### config.mk
export PLATFORM = ihp-sg13g2
export DESIGN_NAME = hazard_scoreboard_flat
export DESIGN_NICKNAME = d
export VERILOG_FILES = /design/src/rtl/hazard_scoreboard_pkg.sv /design/src/rtl/hazard_scoreboard_if.sv /design/src/rtl/hazard_scoreboard_sb_counter_bank.sv /design/src/rtl/hazard_scoreboard.sv /design/src/flat_wrapper.sv
export SDC_FILE = /design/constraint.sdc
export NUM_CORES = 1
export LEC_CHECK = 0
export BUFFER_PORTS_ARGS = -buffer_cell sg13g2_buf_2
export CORE_MARGIN = 35
export CORE_UTILIZATION = 53
export CTS_CLUSTER_SIZE = 4
export DETAILED_ROUTE_END_ITERATION = 12
export PLACE_DENSITY = 0.87
export RECOVER_POWER = 25
export SLEW_MARGIN = 10
export SYNTH_ARGS = -nofsm -noshare
export SYNTH_HDL_FRONTEND = slang
export SYNTH_SLANG_ARGS = --single-unit
### constraint.sdc
create_clock -name clk -period 1.4 [get_ports clk]
set_clock_uncertainty 0.15 [all_clocks]
set_input_delay 0.07 -clock clk [delete_from_list [all_inputs] [get_ports clk]]
set_output_delay 0.07 -clock clk [all_outputs]
set_load 0.03 [all_outputs]
### src/rtl/hazard_scoreboard_pkg.sv
// Shared constants, FSM encoding and latency helper for the issue-stage hazard scoreboard.
package hazard_scoreboard_pkg;

  localparam int NUM_REGS      = 16;
  localparam int IDX_W         = 4;
  localparam int ALU_LAT       = 1;
  localparam int MEM_LAT       = 3;
  localparam int CNT_W         = 2;
  localparam int FLUSH_BUBBLES = 2;
  localparam int FLUSH_W       = 2;
  localparam int STALL_CNT_W   = 16;

  typedef enum logic {
    RUN   = 1'b0,
    FLUSH = 1'b1
  } state_t;

  function automatic logic [CNT_W-1:0] write_latency(input logic is_load);
    return is_load ? CNT_W'(MEM_LAT) : CNT_W'(ALU_LAT);
  endfunction

endpackage

### src/rtl/hazard_scoreboard_if.sv
// Decode/execute-side bundle: instruction fields and branch in, issue control out.
interface hazard_scoreboard_if;
  import hazard_scoreboard_pkg::*;

  logic             id_valid;
  logic [IDX_W-1:0] id_src0;
  logic [IDX_W-1:0] id_src1;
  logic             id_use0;
  logic             id_use1;
  logic [IDX_W-1:0] id_dst;
  logic             id_wr_en;
  logic             id_is_load;
  logic             br_taken;
  logic             issue_o;
  logic             stall_o;
  logic             flush_o;
  logic             fw_sel0;
  logic             fw_sel1;
  logic [STALL_CNT_W-1:0] stall_cnt;

  modport master (
    output id_valid, id_src0, id_src1, id_use0, id_use1, id_dst, id_wr_en, id_is_load, br_taken,
    input  issue_o, stall_o, flush_o, fw_sel0, fw_sel1, stall_cnt
  );

  modport slave (
    input  id_valid, id_src0, id_src1, id_use0, id_use1, id_dst, id_wr_en, id_is_load, br_taken,
    output issue_o, stall_o, flush_o, fw_sel0, fw_sel1, stall_cnt
  );

endinterface

### src/rtl/hazard_scoreboard_sb_counter_bank.sv
// Per-register result countdowns; a new write reloads its entry, all others decay toward zero.
module sb_counter_bank
  import hazard_scoreboard_pkg::*;
(
  input  logic             clk,
  input  logic             reset_n,
  input  logic             load_en,
  input  logic [IDX_W-1:0] load_idx,
  input  logic [CNT_W-1:0] load_val,
  input  logic [IDX_W-1:0] rd_idx0,
  input  logic [IDX_W-1:0] rd_idx1,
  input  logic [IDX_W-1:0] dst_idx,
  output logic [CNT_W-1:0] rd_cnt0,
  output logic [CNT_W-1:0] rd_cnt1,
  output logic [CNT_W-1:0] dst_cnt
);

  logic [CNT_W-1:0] cnt [NUM_REGS];

  // The reload of a freshly issued write takes precedence over the decay of the old value
  always_ff @(posedge clk or negedge reset_n) begin
    if (!reset_n) begin
      for (int i = 0; i < NUM_REGS; i++) cnt[i] <= '0;
    end else begin
      for (int i = 0; i < NUM_REGS; i++) begin
        if (load_en && load_idx == IDX_W'(i)) cnt[i] <= load_val;
        else if (cnt[i] != '0) cnt[i] <= cnt[i] - 1'b1;
      end
    end
  end

  assign rd_cnt0 = cnt[rd_idx0];
  assign rd_cnt1 = cnt[rd_idx1];
  assign dst_cnt = cnt[dst_idx];

endmodule

### src/rtl/hazard_scoreboard.sv
// Issue-stage controller: RAW/WAW stall detection, forward-select, branch flush and stall counter.
module hazard_scoreboard
  import hazard_scoreboard_pkg::*;
(
  input  logic               clk,
  input  logic               reset_n,
  hazard_scoreboard_if.slave bus
);

  state_t                 state_q, state_d;
  logic [FLUSH_W-1:0]     flush_q, flush_d;
  logic [STALL_CNT_W-1:0] stall_count_q;
  logic [CNT_W-1:0]       cnt0, cnt1, cnt_dst, new_lat;
  logic                   haz0, haz1, waw, hazard;
  logic                   issue_raw, stall_raw, flush_raw;
  logic                   issue, stall;

  assign new_lat = write_latency(bus.id_is_load);

  sb_counter_bank u_bank (
    .clk      (clk),
    .reset_n  (reset_n),
    .load_en  (issue & bus.id_wr_en),
    .load_idx (bus.id_dst),
    .load_val (new_lat),
    .rd_idx0  (bus.id_src0),
    .rd_idx1  (bus.id_src1),
    .dst_idx  (bus.id_dst),
    .rd_cnt0  (cnt0),
    .rd_cnt1  (cnt1),
    .dst_cnt  (cnt_dst)
  );

  assign haz0   = bus.id_use0 & (cnt0 > CNT_W'(1));
  assign haz1   = bus.id_use1 & (cnt1 > CNT_W'(1));
  assign waw    = bus.id_wr_en & (cnt_dst > new_lat);
  assign hazard = bus.id_valid & (haz0 | haz1 | waw);

  always_ff @(posedge clk or negedge reset_n) begin
    if (!reset_n) begin
      state_q <= RUN;
      flush_q <= '0;
    end else begin
      state_q <= state_d;
      flush_q <= flush_d;
    end
  end

  // A taken branch overrides whatever the current state would do and restarts the bubble count
  always_comb begin
    state_d   = state_q;
    flush_d   = flush_q;
    issue_raw = 1'b0;
    stall_raw = 1'b0;
    flush_raw = 1'b0;
    case (state_q)
      RUN: begin
        issue_raw = bus.id_valid & ~hazard;
        stall_raw = hazard;
      end
      FLUSH: begin
        flush_raw = 1'b1;
        if (flush_q <= FLUSH_W'(1)) begin
          state_d = RUN;
          flush_d = '0;
        end else begin
          flush_d = flush_q - 1'b1;
        end
      end
      default: state_d = RUN;
    endcase
    if (bus.br_taken) begin
      issue_raw = 1'b0;
      stall_raw = 1'b0;
      flush_raw = 1'b1;
      state_d   = FLUSH;
      flush_d   = FLUSH_W'(FLUSH_BUBBLES);
    end
  end

  // Outputs are forced low while reset is held, independent of the decode inputs
  assign issue       = issue_raw & reset_n;
  assign stall       = stall_raw & reset_n;
  assign bus.issue_o = issue;
  assign bus.stall_o = stall;
  assign bus.flush_o = flush_raw & reset_n;
  assign bus.fw_sel0 = reset_n & bus.id_use0 & (cnt0 == CNT_W'(1));
  assign bus.fw_sel1 = reset_n & bus.id_use1 & (cnt1 == CNT_W'(1));

  always_ff @(posedge clk or negedge reset_n) begin
    if (!reset_n) stall_count_q <= '0;
    else if (stall && stall_count_q != '1) stall_count_q <= stall_count_q + 1'b1;
  end

  assign bus.stall_cnt = stall_count_q;

endmodule

### src/flat_wrapper.sv
// flat-port wrapper written by rule: the top's interface ports become plain ports
module hazard_scoreboard_flat import hazard_scoreboard_pkg::*;
  (clk, reset_n, bus_id_valid, bus_id_src0, bus_id_src1, bus_id_use0, bus_id_use1, bus_id_dst, bus_id_wr_en, bus_id_is_load, bus_br_taken, bus_issue_o, bus_stall_o, bus_flush_o, bus_fw_sel0, bus_fw_sel1, bus_stall_cnt);
  hazard_scoreboard_if bus_i ();
  input  logic clk;
  input  logic reset_n;
  input wire logic [$bits(bus_i.id_valid)-1:0] bus_id_valid;
  input wire logic [$bits(bus_i.id_src0)-1:0] bus_id_src0;
  input wire logic [$bits(bus_i.id_src1)-1:0] bus_id_src1;
  input wire logic [$bits(bus_i.id_use0)-1:0] bus_id_use0;
  input wire logic [$bits(bus_i.id_use1)-1:0] bus_id_use1;
  input wire logic [$bits(bus_i.id_dst)-1:0] bus_id_dst;
  input wire logic [$bits(bus_i.id_wr_en)-1:0] bus_id_wr_en;
  input wire logic [$bits(bus_i.id_is_load)-1:0] bus_id_is_load;
  input wire logic [$bits(bus_i.br_taken)-1:0] bus_br_taken;
  output wire logic [$bits(bus_i.issue_o)-1:0] bus_issue_o;
  output wire logic [$bits(bus_i.stall_o)-1:0] bus_stall_o;
  output wire logic [$bits(bus_i.flush_o)-1:0] bus_flush_o;
  output wire logic [$bits(bus_i.fw_sel0)-1:0] bus_fw_sel0;
  output wire logic [$bits(bus_i.fw_sel1)-1:0] bus_fw_sel1;
  output wire logic [$bits(bus_i.stall_cnt)-1:0] bus_stall_cnt;
  assign bus_i.id_valid = bus_id_valid;
  assign bus_i.id_src0 = bus_id_src0;
  assign bus_i.id_src1 = bus_id_src1;
  assign bus_i.id_use0 = bus_id_use0;
  assign bus_i.id_use1 = bus_id_use1;
  assign bus_i.id_dst = bus_id_dst;
  assign bus_i.id_wr_en = bus_id_wr_en;
  assign bus_i.id_is_load = bus_id_is_load;
  assign bus_i.br_taken = bus_br_taken;
  assign bus_issue_o = bus_i.issue_o;
  assign bus_stall_o = bus_i.stall_o;
  assign bus_flush_o = bus_i.flush_o;
  assign bus_fw_sel0 = bus_i.fw_sel0;
  assign bus_fw_sel1 = bus_i.fw_sel1;
  assign bus_stall_cnt = bus_i.stall_cnt;
  hazard_scoreboard u_core (.clk(clk), .reset_n(reset_n), .bus(bus_i));
endmodule
Yosys cells after proc, flatten, opt, wreduce, memory -nomap -nowiden
Index checks and enable logic that the tools add are counted.

storage, ports and cells
  register bits after elaboration = 51
  logic and storage cells = 186
  input port bits = 20

cells by class
  reductions and logical operators = 51
  add/subtract/negate cells = 18
  muxes and demuxes = 54
  magnitude comparators = 7
  bitwise logic cells = 19
  equality and inequality tests = 18

operators with widths
  kind                   count
  $mux 2                 42
  $reduce_bool 2->1      33
  $sub 2x1->2 const B    17
  $eq 4x4->1 const B     8
  $bmux 2 s4             3
  $logic_and 1x1->1      17
  $add 16x1->16 const B  1
  $eq 4x3->1 const B     4
  $ne 16x16->1 const B   1
  $ge 5x5->1 const B     3
  $not 4->5              3
  $and 1x1->1            13
  $mux 1                 9
  $eq 4x2->1 const B     2
  $eq 2x1->1 const B     2
  $eq 4x1->1 const B     1
  $gt 2x1->1 const B     2
  $logic_not 4->1        1
  $gt 2x2->1             1
  $le 2x1->1 const B     1
  $or 1x1->1             2
  $not 1->1              1

Logic depth before layout (Yosys ltp)
Gate-level depths: netlist of the first run.

  depth in word-level cells = 17
  depth in mapped cells = 10
  gate-level depth less buffers = 7

Cells and area by module
A second synthesis of the first run with hierarchy kept.

second synthesis, totals
  cell total of the unflattened synthesis = 278
  area total of the unflattened synthesis = 5,778.6 um^2

by module, submodules not included
  module             area each (um^2)  times used  cells an instance
  sb_counter_bank    4,024.1           1           184
  hazard_scoreboard  1,754.4           1           94

Worst setup path after synthesis of the first run
Ideal clock, no wire load.

  path type = register -> register
  from = reg u_core.stall_count_q[0] (netlist: u_core.bus.stall_cnt[0])
  to = reg u_core.stall_count_q[13] (netlist: u_core.bus.stall_cnt[13])
  buffers on the path = 0
  cell stages (with the launch flop) = 8
  setup slack = -0.145 ns
  arrival time = 1.275 ns
  cell sequence = dfrbpq_1 -> and3_1 -> and2_1 -> and2_1 -> and3_1 -> and4_1 -> nand4_1 -> mux2_1

between the ends
  longest elaborated chain between the ends = 2

RTL lines
  what                                                                   line                     RTL
  from (decl)                                                            hazard_scoreboard.sv:12  logic [STALL_CNT_W-1:0] stall_count_q;
  from (signal assigned)                                                 hazard_scoreboard.sv:92  else if (stall && stall_count_q != '1) stall_count_q <= stall_count_q + 1'b1;
  parallel branches: the longest is 2 deep, another holds $add 16x1->16  n/a

Several ways; the timed one is not identified.
A chain may end at the register's enable or synchronous reset.

Worst setup path in the final report of the first run
  from = reg u_core.u_bank.cnt[17] (netlist name)
  to = reg u_core.u_bank.cnt[17] (netlist name)

between the ends
  longest elaborated chain between the ends = 16

RTL lines
  what                                         line                                                                              RTL
  from (decl)                                  hazard_scoreboard_sb_counter_bank.sv:18                                           logic [CNT_W-1:0] cnt [NUM_REGS];
  from (signal, indexed assignment)            hazard_scoreboard_sb_counter_bank.sv:26                                           if (load_en && load_idx == IDX_W'(i)) cnt[i] <= load_val;
  $bmux 2 s4 (on tied branches)                hazard_scoreboard_sb_counter_bank.sv:32, hazard_scoreboard_sb_counter_bank.sv:33
  $mux 2 (on tied branches) (2 in series)      hazard_scoreboard_sb_counter_bank.sv:32, hazard_scoreboard_sb_counter_bank.sv:33
  $gt 2x1->1 (on tied branches)                hazard_scoreboard.sv:34, hazard_scoreboard.sv:35
  $and 1x1->1 (on tied branches)               hazard_scoreboard.sv:34, hazard_scoreboard.sv:35
  $or 1x1->1 (2 in series)                     hazard_scoreboard.sv:37                                                           assign hazard = bus.id_valid & (haz0 | haz1 | waw);
  $and 1x1->1                                  hazard_scoreboard.sv:37
  $not 1->1                                    hazard_scoreboard.sv:58                                                           issue_raw = bus.id_valid & ~hazard;
  $and 1x1->1                                  hazard_scoreboard.sv:58
  $mux 1                                       hazard_scoreboard.sv:56                                                           case (state_q)
  $mux 1                                       hazard_scoreboard.sv:72                                                           if (bus.br_taken) begin
  $and 1x1->1                                  hazard_scoreboard.sv:82                                                           assign issue = issue_raw & reset_n;
  $and 1x1->1                                  hazard_scoreboard.sv:23                                                           .load_en (issue & bus.id_wr_en),
  $logic_and 1x1->1                            hazard_scoreboard_sb_counter_bank.sv:26
  $mux 2 or $reduce_bool 2->1 (tied branches)  n/a

Several ways; a longest one is shown, not always the timed one. The select of a mux whose other input is x is not followed.

==> metrics.csv, run 1 <==
stage,metric,value,unit
floorplan,core-area,0.0102,mm^2
outcome,outcome,"finished, violations left",
routing,drc,0,
global_route,grt_max_degree,9,
yosys,synthTopCellsByCount,"51 x dfrbpq_1, 29 x mux2_1, 29 x nand2b_1",
routing,vias,2707,
cells_and_area,num-fill-cells,419,
placed_design,place_hpwl,9790,um
power,finalPower,0.00286,W
yosys,seq_area_frac_synth,0.433,
cells_and_area,drive_above_1_share,0.281,
setup_path,crit_fanout,6,
setup_path,cp_top_family,multiplexers,
sta,hold_viol_final,0,
yosys,yosysWarnings,1,
yosys,syn_nets,301,
sta,layout_min_cycle_time,1720,ps
setup_path,worstSetupStartpointType,register,
setup_path,worstSetupPathType,reg -> reg,
global_route,antenna_found_initial,0,
cells_and_area,fin_area,0.00723,mm^2
yosys,yosysTopAreaCellShare,0.433,
yosys,synth.distinct_cells,28,
cts,htreeDepth,3,
global_route,grt_pass1_vias,2723,
floorplan,fp.dieH,174,um
sta,worst_pin_slew,225,ps
setup_path,slowest_stage,dfrbpq_2,
sta,fin_crit_sh,1.23,
yosys,synth_top_cells_by_area,"dfrbpq_1 43%, mux4_1 11%, mux2_1 9.1%",
floorplan,dieArea,0.0304,mm^2
flow_run,cap_violations,0,
setup_path,cpPeakStageDelay,220,ps
floorplan,num_tap_cells,0,
cts,cts.clk_slew.worst_paths,50,ps
floorplan,io_pins,41,
yosys,synth-seq-cells,51,
routing,antenna_left,0,
cells_and_area,area_growth,25.2,%
global_route,grt_pass1_wl,19100,um
power,ir_drop,5.56,mV
routing,via_per_inst,6.49,
routing,drt_wl_total,13000,um
outcome,violations,negative setup slack,
setup_path,crit_arrival,1700,ps
sta,finalSetupViolCount,52,
yosys,yosysMostFrequentCell,dfrbpq_1,
yosys,synth_largest_area_cell,dfrbpq_1,
setup_path,cp.required,1370,ps
sta,slew_viol_final,0,
yosys,syn_area,0.00578,mm^2
cts,cts_buffers,9,
sta,setup_ws,-324,ps
placed_design,placed_cell_area,0.00661,mm^2
sta,drv_fanout,0,
global_route,grt.total_usage,0.0551,
cts,cts_tree,done,
worst_hold_path,hp-class,in -> reg,
floorplan,die_width,174,um
placed_design,io_buffer_count,40,
cts,clk_latency,240,ps
global_route,overflow,0,
cells_and_area,nets,432,
sta,max_freq,580,MHz
routing,drtIter0Drc,240,
yosys,syn_inst,281,
yosys,synth_ff_type,dfrbpq_1,
cts,clock-sinks,51,
power,pwr_density_cell,396,mW/mm^2
setup_path,crit_buf_inv,3,
yosys,syn_area_per_cell,20.6,um^2
cts,root_buffer,buf_4,
routing,first_pass_iters,4,
floorplan,start_util,0.564,
power,p_leak,249,nW
setup_path,crit_chain,mux2_1 > mux4_1 > a22oi_1 > nand4_1 > buf_4 > buf_16 > buf_16 > nor4_2 > mux2_1,
sta,relSlewSlack,0.910,
cells_and_area,diodes,0,
cts,cts.path.max_buffers,2,
setup_path,endpoint_kind,register,
routing,wl_per_cell,31.3,um
placed_design,gp_congestion,0.524,
floorplan,rows,26,
sta,rsz0062_at_grt,true,
cells_and_area,fin_util,0.706,
sta,setup-tns-final,-11240,ps
routing by layer:
| layer | track usage | routed length (um) |
|---|---|---|
| Metal5 | 0 | 7 |
| Metal4 | 0.00142 | 807 |
| Metal3 | 0.0799 | 5230 |
| Metal2 | 0.146 | 6990 |
final timing paths:
kind / from / to / slack (ps) / cells after the start
worst max-delay path: u_core.u_bank.cnt[17]$_DFFE_PN0P_ / u_core.u_bank.cnt[17]$_DFFE_PN0P_ / -320 / 9
worst min-delay path: bus_id_is_load / u_core.u_bank.cnt[5]$_DFFE_PN0P_ / 50 / 3
worst max register to register: u_core.u_bank.cnt[17]$_DFFE_PN0P_ / u_core.u_bank.cnt[17]$_DFFE_PN0P_ / -320 / 9
worst min register to register: u_core.bus.stall_cnt[5]$_DFFE_PN0P_ / u_core.bus.stall_cnt[5]$_DFFE_PN0P_ / 140 / 1
max in group asynchronous: reset_n / u_core.u_bank.cnt[18]$_DFFE_PN0P_ / 430 / 4
min in group asynchronous: reset_n / u_core.state_q$_DFF_PN0_ / 80 / 2
stage by stage:
step / hold WS [ps] / instances / worst slack (ps)
after CTS: 13.1 / 415 / -319
after global placement: 53.6 / 389 / -281
final: 45.4 / 417 / -324
after floorplan: -27.3 / 281 / -54.5
after global routing: 49.7 / 417 / -401
after detailed placement: 59.4 / 389 / -316
power breakdown:
group	internal (W)	switching [W]	total, W
Combinational	0.000150	0.000125	0.000274
Clock	0.000264	0.000336	0.000600
Sequential	0.00198	0.00000717	0.00199
Total	0.00239	0.000468	0.00286
flip-flops by register name (all words and copies together) (netlist names):
signal and count:
u_core.bus.stall_cnt 16, u_core.flush_q 2, u_core.state_q 1, u_core.u_bank.cnt 32
area by class of cell:
cell class / count / area, um^2 / area share
timing repair buffer: 134 / 1430 / 0.198
multi-input combinational: 212 / 3060 / 0.423
inverter: 4 / 21.8 / 0.00301
clock inverter: 5 / 27.2 / 0.00376
clock buffer: 11 / 145 / 0.0201
sequential: 51 / 2550 / 0.352
cell usage in the layout (no fill, tap or decap), types with 14 or more instances in the layout:
master / synthesis / final
buf_1: 6 / 76
buf_2: 1 / 41
mux2_1: 29 / 29
nand2b_1: 29 / 29
dfrbpq_2: 0 / 26
dfrbpq_1: 51 / 25
and2_1: 21 / 20
mux4_1: 17 / 17
nor4_2: 13 / 17
nor2b_1: 15 / 14
repair_timing:
action / in CTS / in global routing
endpoints found under the setup margin: 52 / 52
pin swaps: 17 / 9
setup buffers: 10 / 3
gates resized for setup: 29 / 18
hold buffers: 2 / 0
endpoints found under the hold margin: 5 / 0
worst min-delay path, stage by stage:
cell    delay, ps
buf_2          70
buf_1         130
mux2_1        130
cells by family after synthesis:
kind of cell	synth area share
AO/OA/AOI/OAI	0.0229
XOR/XNOR	0.0327
buffers and inverters	0.0496
flip-flops	0.433
multiplexers	0.203
AND/OR/NAND/NOR	0.259
(Power assumes the default switching activity.)
==> inputs of run 2 (changes only) <==
--- a/config.mk
+++ b/config.mk
@@ -12,6 +12,7 @@
 export DETAILED_ROUTE_END_ITERATION = 12
 export PLACE_DENSITY = 0.87
 export RECOVER_POWER = 25
+export REMOVE_ABC_BUFFERS = 1
 export SLEW_MARGIN = 10
 export SYNTH_ARGS = -nofsm -noshare
 export SYNTH_HDL_FRONTEND = slang
==> run 2 against run 1 <==
Net effect:
- sequential share of layout area down 0.91 points
- cell count rose by 5.8%
- the run still ends with negative setup slack unresolved
- clock-buffer cell count decreased by 2
- wire length decreased by 3.1%
- critical path depth grew 1
- combinational power about the same
- first-iteration DRC count down 19%
- maximum frequency down 3.4%
- largest cell class unchanged
- global-route usage about the same
- final area increased by 1.5%
- register-to-register slack got worse by 60 ps
- worst setup slack got worse by 61 ps
- critical path type unchanged
==> metrics.csv, run 2 (synthesized netlist as in run 1, its figures left out) <==
stage,metric,value,unit,change
outcome,outcome,"finished, violations left",,
outcome,violations,negative setup slack,,
routing,first_pass_iters,4,,unchanged
sta,max_freq,560,MHz,-3.4%
cells_and_area,drive_above_1_share,0.234,,-0.0470
floorplan,rows,26,,unchanged
cts,cts_buffers,9,,unchanged
routing,via_per_inst,6.34,,-2.3%
sta,relSlewSlack,0.912,,+0.00198
flow_run,cap_violations,0,,unchanged
cells_and_area,fin_util,0.717,,+0.0105
setup_path,endpoint_kind,register,,
power,p_leak,240,nW,-3.5%
routing,vias,2798,,+3.4%
cts,clock-sinks,51,,unchanged
floorplan,die_width,174,um,unchanged
cts,clk_latency,230,ps,about the same
cts,cts.clk_slew.worst_paths,50,ps,about the same
placed_design,dp_cells,401,,+3.1%
sta,hold_viol_final,0,,unchanged
sta,rsz0062_at_grt,true,,
sta,finalSetupViolCount,52,,unchanged
cells_and_area,nets,458,,+6.0%
routing,antenna_left,0,,unchanged
floorplan,core-area,0.0102,mm^2,unchanged
cts,root_buffer,buf_4,,
cells_and_area,diodes,0,,unchanged
global_route,antenna_found_initial,0,,unchanged
worst_hold_path,hp-class,in -> reg,,
cells_and_area,area_growth,27.1,%,
sta,layout_min_cycle_time,1780,ps,+60.9 ps
cells_and_area,fin_area,0.00734,mm^2,+1.5%
floorplan,num_tap_cells,0,,unchanged
sta,drv_fanout,0,,unchanged
floorplan,dieArea,0.0304,mm^2,unchanged
floorplan,io_pins,41,,unchanged
sta,hold_slack,36.7,ps,-8.63 ps
setup_path,worstSetupStartpointType,register,,
power,ir_drop,3.24,mV,-42%
routing,wl_per_cell,28.6,um,-8.4%
cells_and_area,top_register,u_core.u_bank.cnt,,
cells_and_area,final_cell_mix,"93 x buf_1, 45 x buf_2, 41 x dfrbpq_1",,
sta,setup_ws,-385,ps,-60.9 ps
global_route,grt.total_usage,0.0553,,+0.000158
cells_and_area,largest_register_ff_count,32,,unchanged
setup_path,crit_fanout,6,,unchanged
setup_path,cp.required,1360,ps,about the same
cts,cts.path.max_buffers,2,,unchanged
sta,slew_viol_final,0,,unchanged
sta,worst_pin_slew,220,ps,-4.95 ps
global_route,grt_pass1_vias,2932,,+7.7%
placed_design,place_hpwl,9620,um,-1.7%
setup_path,crit_arrival,1750,ps,+50 ps
placed_design,placed_cell_area,0.00663,mm^2,+0.27%
power,pwr_density_cell,386,mW/mm^2,-2.5%
cells_and_area,instances_no_fill,441,,+5.8%
routing,drc,0,,unchanged
setup_path,worstSetupPathType,reg -> reg,,
placed_design,io_buffer_count,40,,unchanged
cells_and_area,final_common_cell,buf_1,,
floorplan,start_util,0.564,,unchanged
placed_design,gp_congestion,0.543,,+3.6%
cells_and_area,num-fill-cells,426,,+1.7%
global_route,overflow,0,,unchanged
global_route,grt_pass1_wl,19600,um,+2.6%
routing,drtIter0Drc,195,,-19%
floorplan,fp.dieH,174,um,unchanged
cts,htreeDepth,3,,unchanged
sta,fin_crit_sh,1.27,,+0.0435
routing,drt_wl_total,12600,um,-3.1%
global_route,grt_max_degree,9,,unchanged
cts,cts_tree,done,,
[run 2: cell types whose count changed in the layout (fill, tap and decap cells not counted), moves of 2 or more]
| cell | before | now |
|---|---|---|
| buf_2 | 41 | 45 |
| dfrbpq_2 | 26 | 10 |
| dfrbpq_1 | 25 | 41 |
| buf_4 | 11 | 14 |
| nand2_1 | 7 | 9 |
| nand2_2 | 3 | 1 |
| buf_1 | 76 | 93 |
| buf_16 | 5 | 3 |
[run 2: repair_timing]
item                                    4_1_cts  5_1_grt
endpoints found under the setup margin       52       52
hold endpoints to repair                      8        0
setup buffers                                22        2
hold buffers                                  3        0
pin swaps                                    26        9
resized for setup                            41        7
[run 2: metrics by stage]
stage | total power, W | TNS [ps] | setup slack [ps]
floorplan | 0.00212 | -50520 | -1150
global placement | 0.00224 | -13650 | -342
detailed placement | 0.00225 | -15060 | -379
CTS | 0.00284 | -15970 | -402
global route | 0.00291 | -18390 | -464
finish | 0.00283 | -14940 | -385
[run 2: final timing paths]
kind | start | depth (start not counted) | end | slack, ps
worst min-delay path | bus_id_valid | 5 | u_core.bus.stall_cnt[14]$_DFFE_PN0P_ | 40
worst max register to register | u_core.u_bank.cnt[9]$_DFFE_PN0P_ | 10 | u_core.u_bank.cnt[9]$_DFFE_PN0P_ | -380
worst max-delay path | u_core.u_bank.cnt[9]$_DFFE_PN0P_ | 10 | u_core.u_bank.cnt[9]$_DFFE_PN0P_ | -380
max in group asynchronous | reset_n | 4 | u_core.u_bank.cnt[18]$_DFFE_PN0P_ | 510
min in group asynchronous | reset_n | 2 | u_core.bus.stall_cnt[9]$_DFFE_PN0P_ | 50
worst min register to register | u_core.bus.stall_cnt[6]$_DFFE_PN0P_ | 1 | u_core.bus.stall_cnt[6]$_DFFE_PN0P_ | 160
[run 2: area by class of cell]
class                   count  area [um^2]  share of cell area
multi-input cells         212         3040               0.415
clock inverters             5         27.2             0.00371
clock buffers               9          131              0.0178
repair buffers            160         1600               0.218
flip-flops and latches     51         2520               0.343
inverters                   4         21.8             0.00297
[run 2: per-layer routing]
layer   routed length [um]  up-vias  GRT usage
Metal1                   -     1399          -
Metal2                6370     1325      0.133
Metal3                5770       72     0.0915
Metal4                 468        2   0.000284
Metal5                  19        -          0
[run 2: worst max-delay path, stage by stage, from the launching register on]
cell and delay [ps]:
dfrbpq_2 200, buf_8 80, mux4_1 200, mux2_1 120, a22oi_1 90, nand4_1 120
buf_4 120, buf_8 90, buf_16 80, nor4_2 190, mux2_1 220
[run 2: report_power, final]
group          switching, W  internal [W]
combinational      0.000128      0.000146
clock              0.000326      0.000248
sequential       0.00000583       0.00198
==> inputs of run 3 (changes only) <==
--- a/config.mk
+++ b/config.mk
@@ -10,6 +10,7 @@
 export CORE_UTILIZATION = 53
 export CTS_CLUSTER_SIZE = 4
 export DETAILED_ROUTE_END_ITERATION = 12
+export GPL_TIMING_DRIVEN = 0
 export PLACE_DENSITY = 0.87
 export RECOVER_POWER = 25
 export REMOVE_ABC_BUFFERS = 1
==> run 3 against run 2 <==
Net effect:
- the flow still finishes with violations (negative setup slack)
- clock power down 0.9%
- worst setup slack improved by 81 ps
- flip-flop and latch count is the same
- clock-buffer cell count is the same
- wire length is 6.8% lower
- utilization decreased by 5.6 points
- cell count down 14%
==> metrics.csv, run 3 (synthesized netlist as in run 1, its figures left out) <==
stage,metric,value,unit,change
sta,rsz0062_at_grt,true,,
routing,wl_metal2,5520,um,-13%
floorplan,dieArea,0.0304,mm^2,unchanged
cts,clock-sinks,51,,unchanged
routing,wl_metal4,465,um,-0.64%
cts,htreeDepth,3,,unchanged
cells_and_area,area_growth,17.2,%,
floorplan,num_tap_cells,0,,unchanged
cells_and_area,largest_register_ff_count,32,,unchanged
cells_and_area,fin_util,0.661,,-0.0558
cts,cts_tree,done,,
sta,max_freq,587,MHz,+4.8%
placed_design,dp_slack,-868,ps,-489 ps
sta,fin_crit_sh,1.22,,-0.0581
placed_design,gp_congestion,0.542,,-0.24%
cells_and_area,diodes,0,,unchanged
placed_design,io_buffer_count,40,,unchanged
floorplan,die_width,174,um,unchanged
global_route,grt.total_usage,0.0519,,-0.00335
sta,drv_fanout,0,,unchanged
cells_and_area,nets,398,,-13%
setup_path,cp.required,1360,ps,about the same
cells_and_area,drive_above_1_share,0.276,,+0.0420
flow_run,cap_violations,0,,unchanged
outcome,violations,negative setup slack,,
setup_path,crit_chain,mux2_1 > mux4_1 > a22oi_1 > nand4_1 > buf_4 > buf_8 > nor4_2 > mux2_1,,
routing,first_pass_iters,4,,unchanged
setup_path,slowest_stage,dfrbpq_1,,
cts,cts.clk_slew.worst_paths,50,ps,about the same
power,pwr_density_cell,414,mW/mm^2,+7.3%
setup_path,cpPeakStageDelay,220,ps,about the same
floorplan,io_pins,41,,unchanged
worst_hold_path,hp-class,in -> reg,,
global_route,antenna_found_initial,0,,unchanged
global_route,grt_pass1_wl,18300,um,-6.8%
routing,drc,0,,unchanged
power,p_leak,260,nW,+8.3%
routing,wl_metal3,5790,um,+0.28%
sta,slew_viol_final,0,,unchanged
routing,drt_wl_total,11800,um,-6.8%
setup_path,endpoint_kind,register,,
routing,drtIter0Drc,118,,-39%
placed_design,dp_cells,331,,-17%
sta,finalSetupViolCount,52,,unchanged
cells_and_area,final_cell_mix,"45 x buf_2, 41 x buf_1, 36 x dfrbpq_1",,
routing,vias,2536,,-9.4%
global_route,grt_max_degree,9,,unchanged
sta,relSlewSlack,0.891,,-0.0209
global_route,overflow,0,,unchanged
sta,hold_viol_final,0,,unchanged
cts,cts_buffers,9,,unchanged
setup_path,worstSetupPathType,reg -> reg,,
routing,antenna_left,0,,unchanged
setup_path,critical_path.most_common_cell,mux2_1,,
setup_path,crit_fanout,8,,+2
cts,root_buffer,buf_4,,
floorplan,fp.dieH,174,um,unchanged
sta,hold_slack,37.2,ps,+0.451 ps
sta,layout_min_cycle_time,1700,ps,-81.3 ps
routing,via_per_inst,6.66,,+4.9%
cells_and_area,final_common_cell,buf_2,,
routing,wl_per_cell,30.9,um,+7.9%
sta,setup-tns-final,-12410,ps,+2530 ps
setup_path,worstSetupStartpointType,register,,
setup_path,crit_arrival,1670,ps,-80 ps
cts,cts.path.max_buffers,2,,unchanged
floorplan,core-area,0.0102,mm^2,unchanged
routing,maxUsedRoutingLayer,Metal4,,
power,ir_drop,4.48,mV,+39%
sta,worst_pin_slew,272,ps,+52.4 ps
cells_and_area,instances_no_fill,381,,-14%
setup_path,crit_buf_inv,2,,-2
placed_design,place_hpwl,8820,um,-8.3%
floorplan,rows,26,,unchanged
sta,setup_ws,-304,ps,+81.3 ps
cells_and_area,top_register,u_core.u_bank.cnt,,
setup_path,cp_top_family,multiplexers,,
cts,clk_latency,230,ps,about the same
outcome,outcome,"finished, violations left",,
global_route,grt_pass1_vias,2626,,-10%
setup_path,rrSetupSlack,-300,ps,+80 ps
floorplan,start_util,0.564,,unchanged
## run 3: worst register-to-register path, delay by kind of cell, from the launching register on
family	cells	stage delay, ps
simple gates	2	330
buf+inv	2	240
flops	1	220
mux	3	540
compound gates	1	110
## run 3: power by group
group,switching (W),total (W),internal [W]
Sequential,0.00000982,0.00199,0.00198
Combinational,0.000118,0.000243,0.000125
Clock,0.000321,0.000569,0.000248
Total,0.000449,0.00280,0.00235
## run 3: layout make-up
type	instances	area [um^2]
clock buffers	9	131
clock inverters	5	27.2
flip-flops and latches	51	2530
inverters	4	21.8
fillers	480	3470
repair buffers	100	996
multi-input cells	212	3070
## run 3: final timing paths
check	from	endpoint	cells past startpoint
hold reg to reg	u_core.bus.stall_cnt[2]$_DFFE_PN0P_	u_core.bus.stall_cnt[2]$_DFFE_PN0P_	1
max in group asynchronous	reset_n	u_core.u_bank.cnt[26]$_DFFE_PN0P_	4
setup reg to reg	u_core.u_bank.cnt[7]$_DFFE_PN0P_	u_core.u_bank.cnt[1]$_DFFE_PN0P_	8
min in group asynchronous	reset_n	u_core.u_bank.cnt[20]$_DFFE_PN0P_	3
setup / recovery	u_core.u_bank.cnt[7]$_DFFE_PN0P_	u_core.u_bank.cnt[1]$_DFFE_PN0P_	8
hold / removal	bus_id_valid	u_core.bus.stall_cnt[11]$_DFFE_PN0P_	4
## run 3: what timing repair did
action | 4_1_cts | 5_1_grt
setup buffers | 27 | 8
endpoints found under the setup margin | 52 | 52
gates cloned | 0 | 0
gates resized for setup | 48 | 14
hold buffers | 3 | 0
hold endpoints to repair | 5 | 0
pin swaps | 27 | 8
## run 3: stage by stage
| step | power, W | area (um^2) |
|---|---|---|
| after global routing | 0.00288 | 6770 |
| after CTS | 0.00281 | 6660 |
| after detailed placement | 0.00223 | 6050 |
| after floorplan | 0.00212 | 5510 |
| final | 0.00280 | 6770 |
| after global placement | 0.00221 | 5870 |
## run 3: metal layers
layer / track usage / vias up
Metal5: 0 / -
Metal4: 0 / 0
Metal3: 0.0916 / 74
Metal2: 0.118 / 1185
Metal1: - / 1277
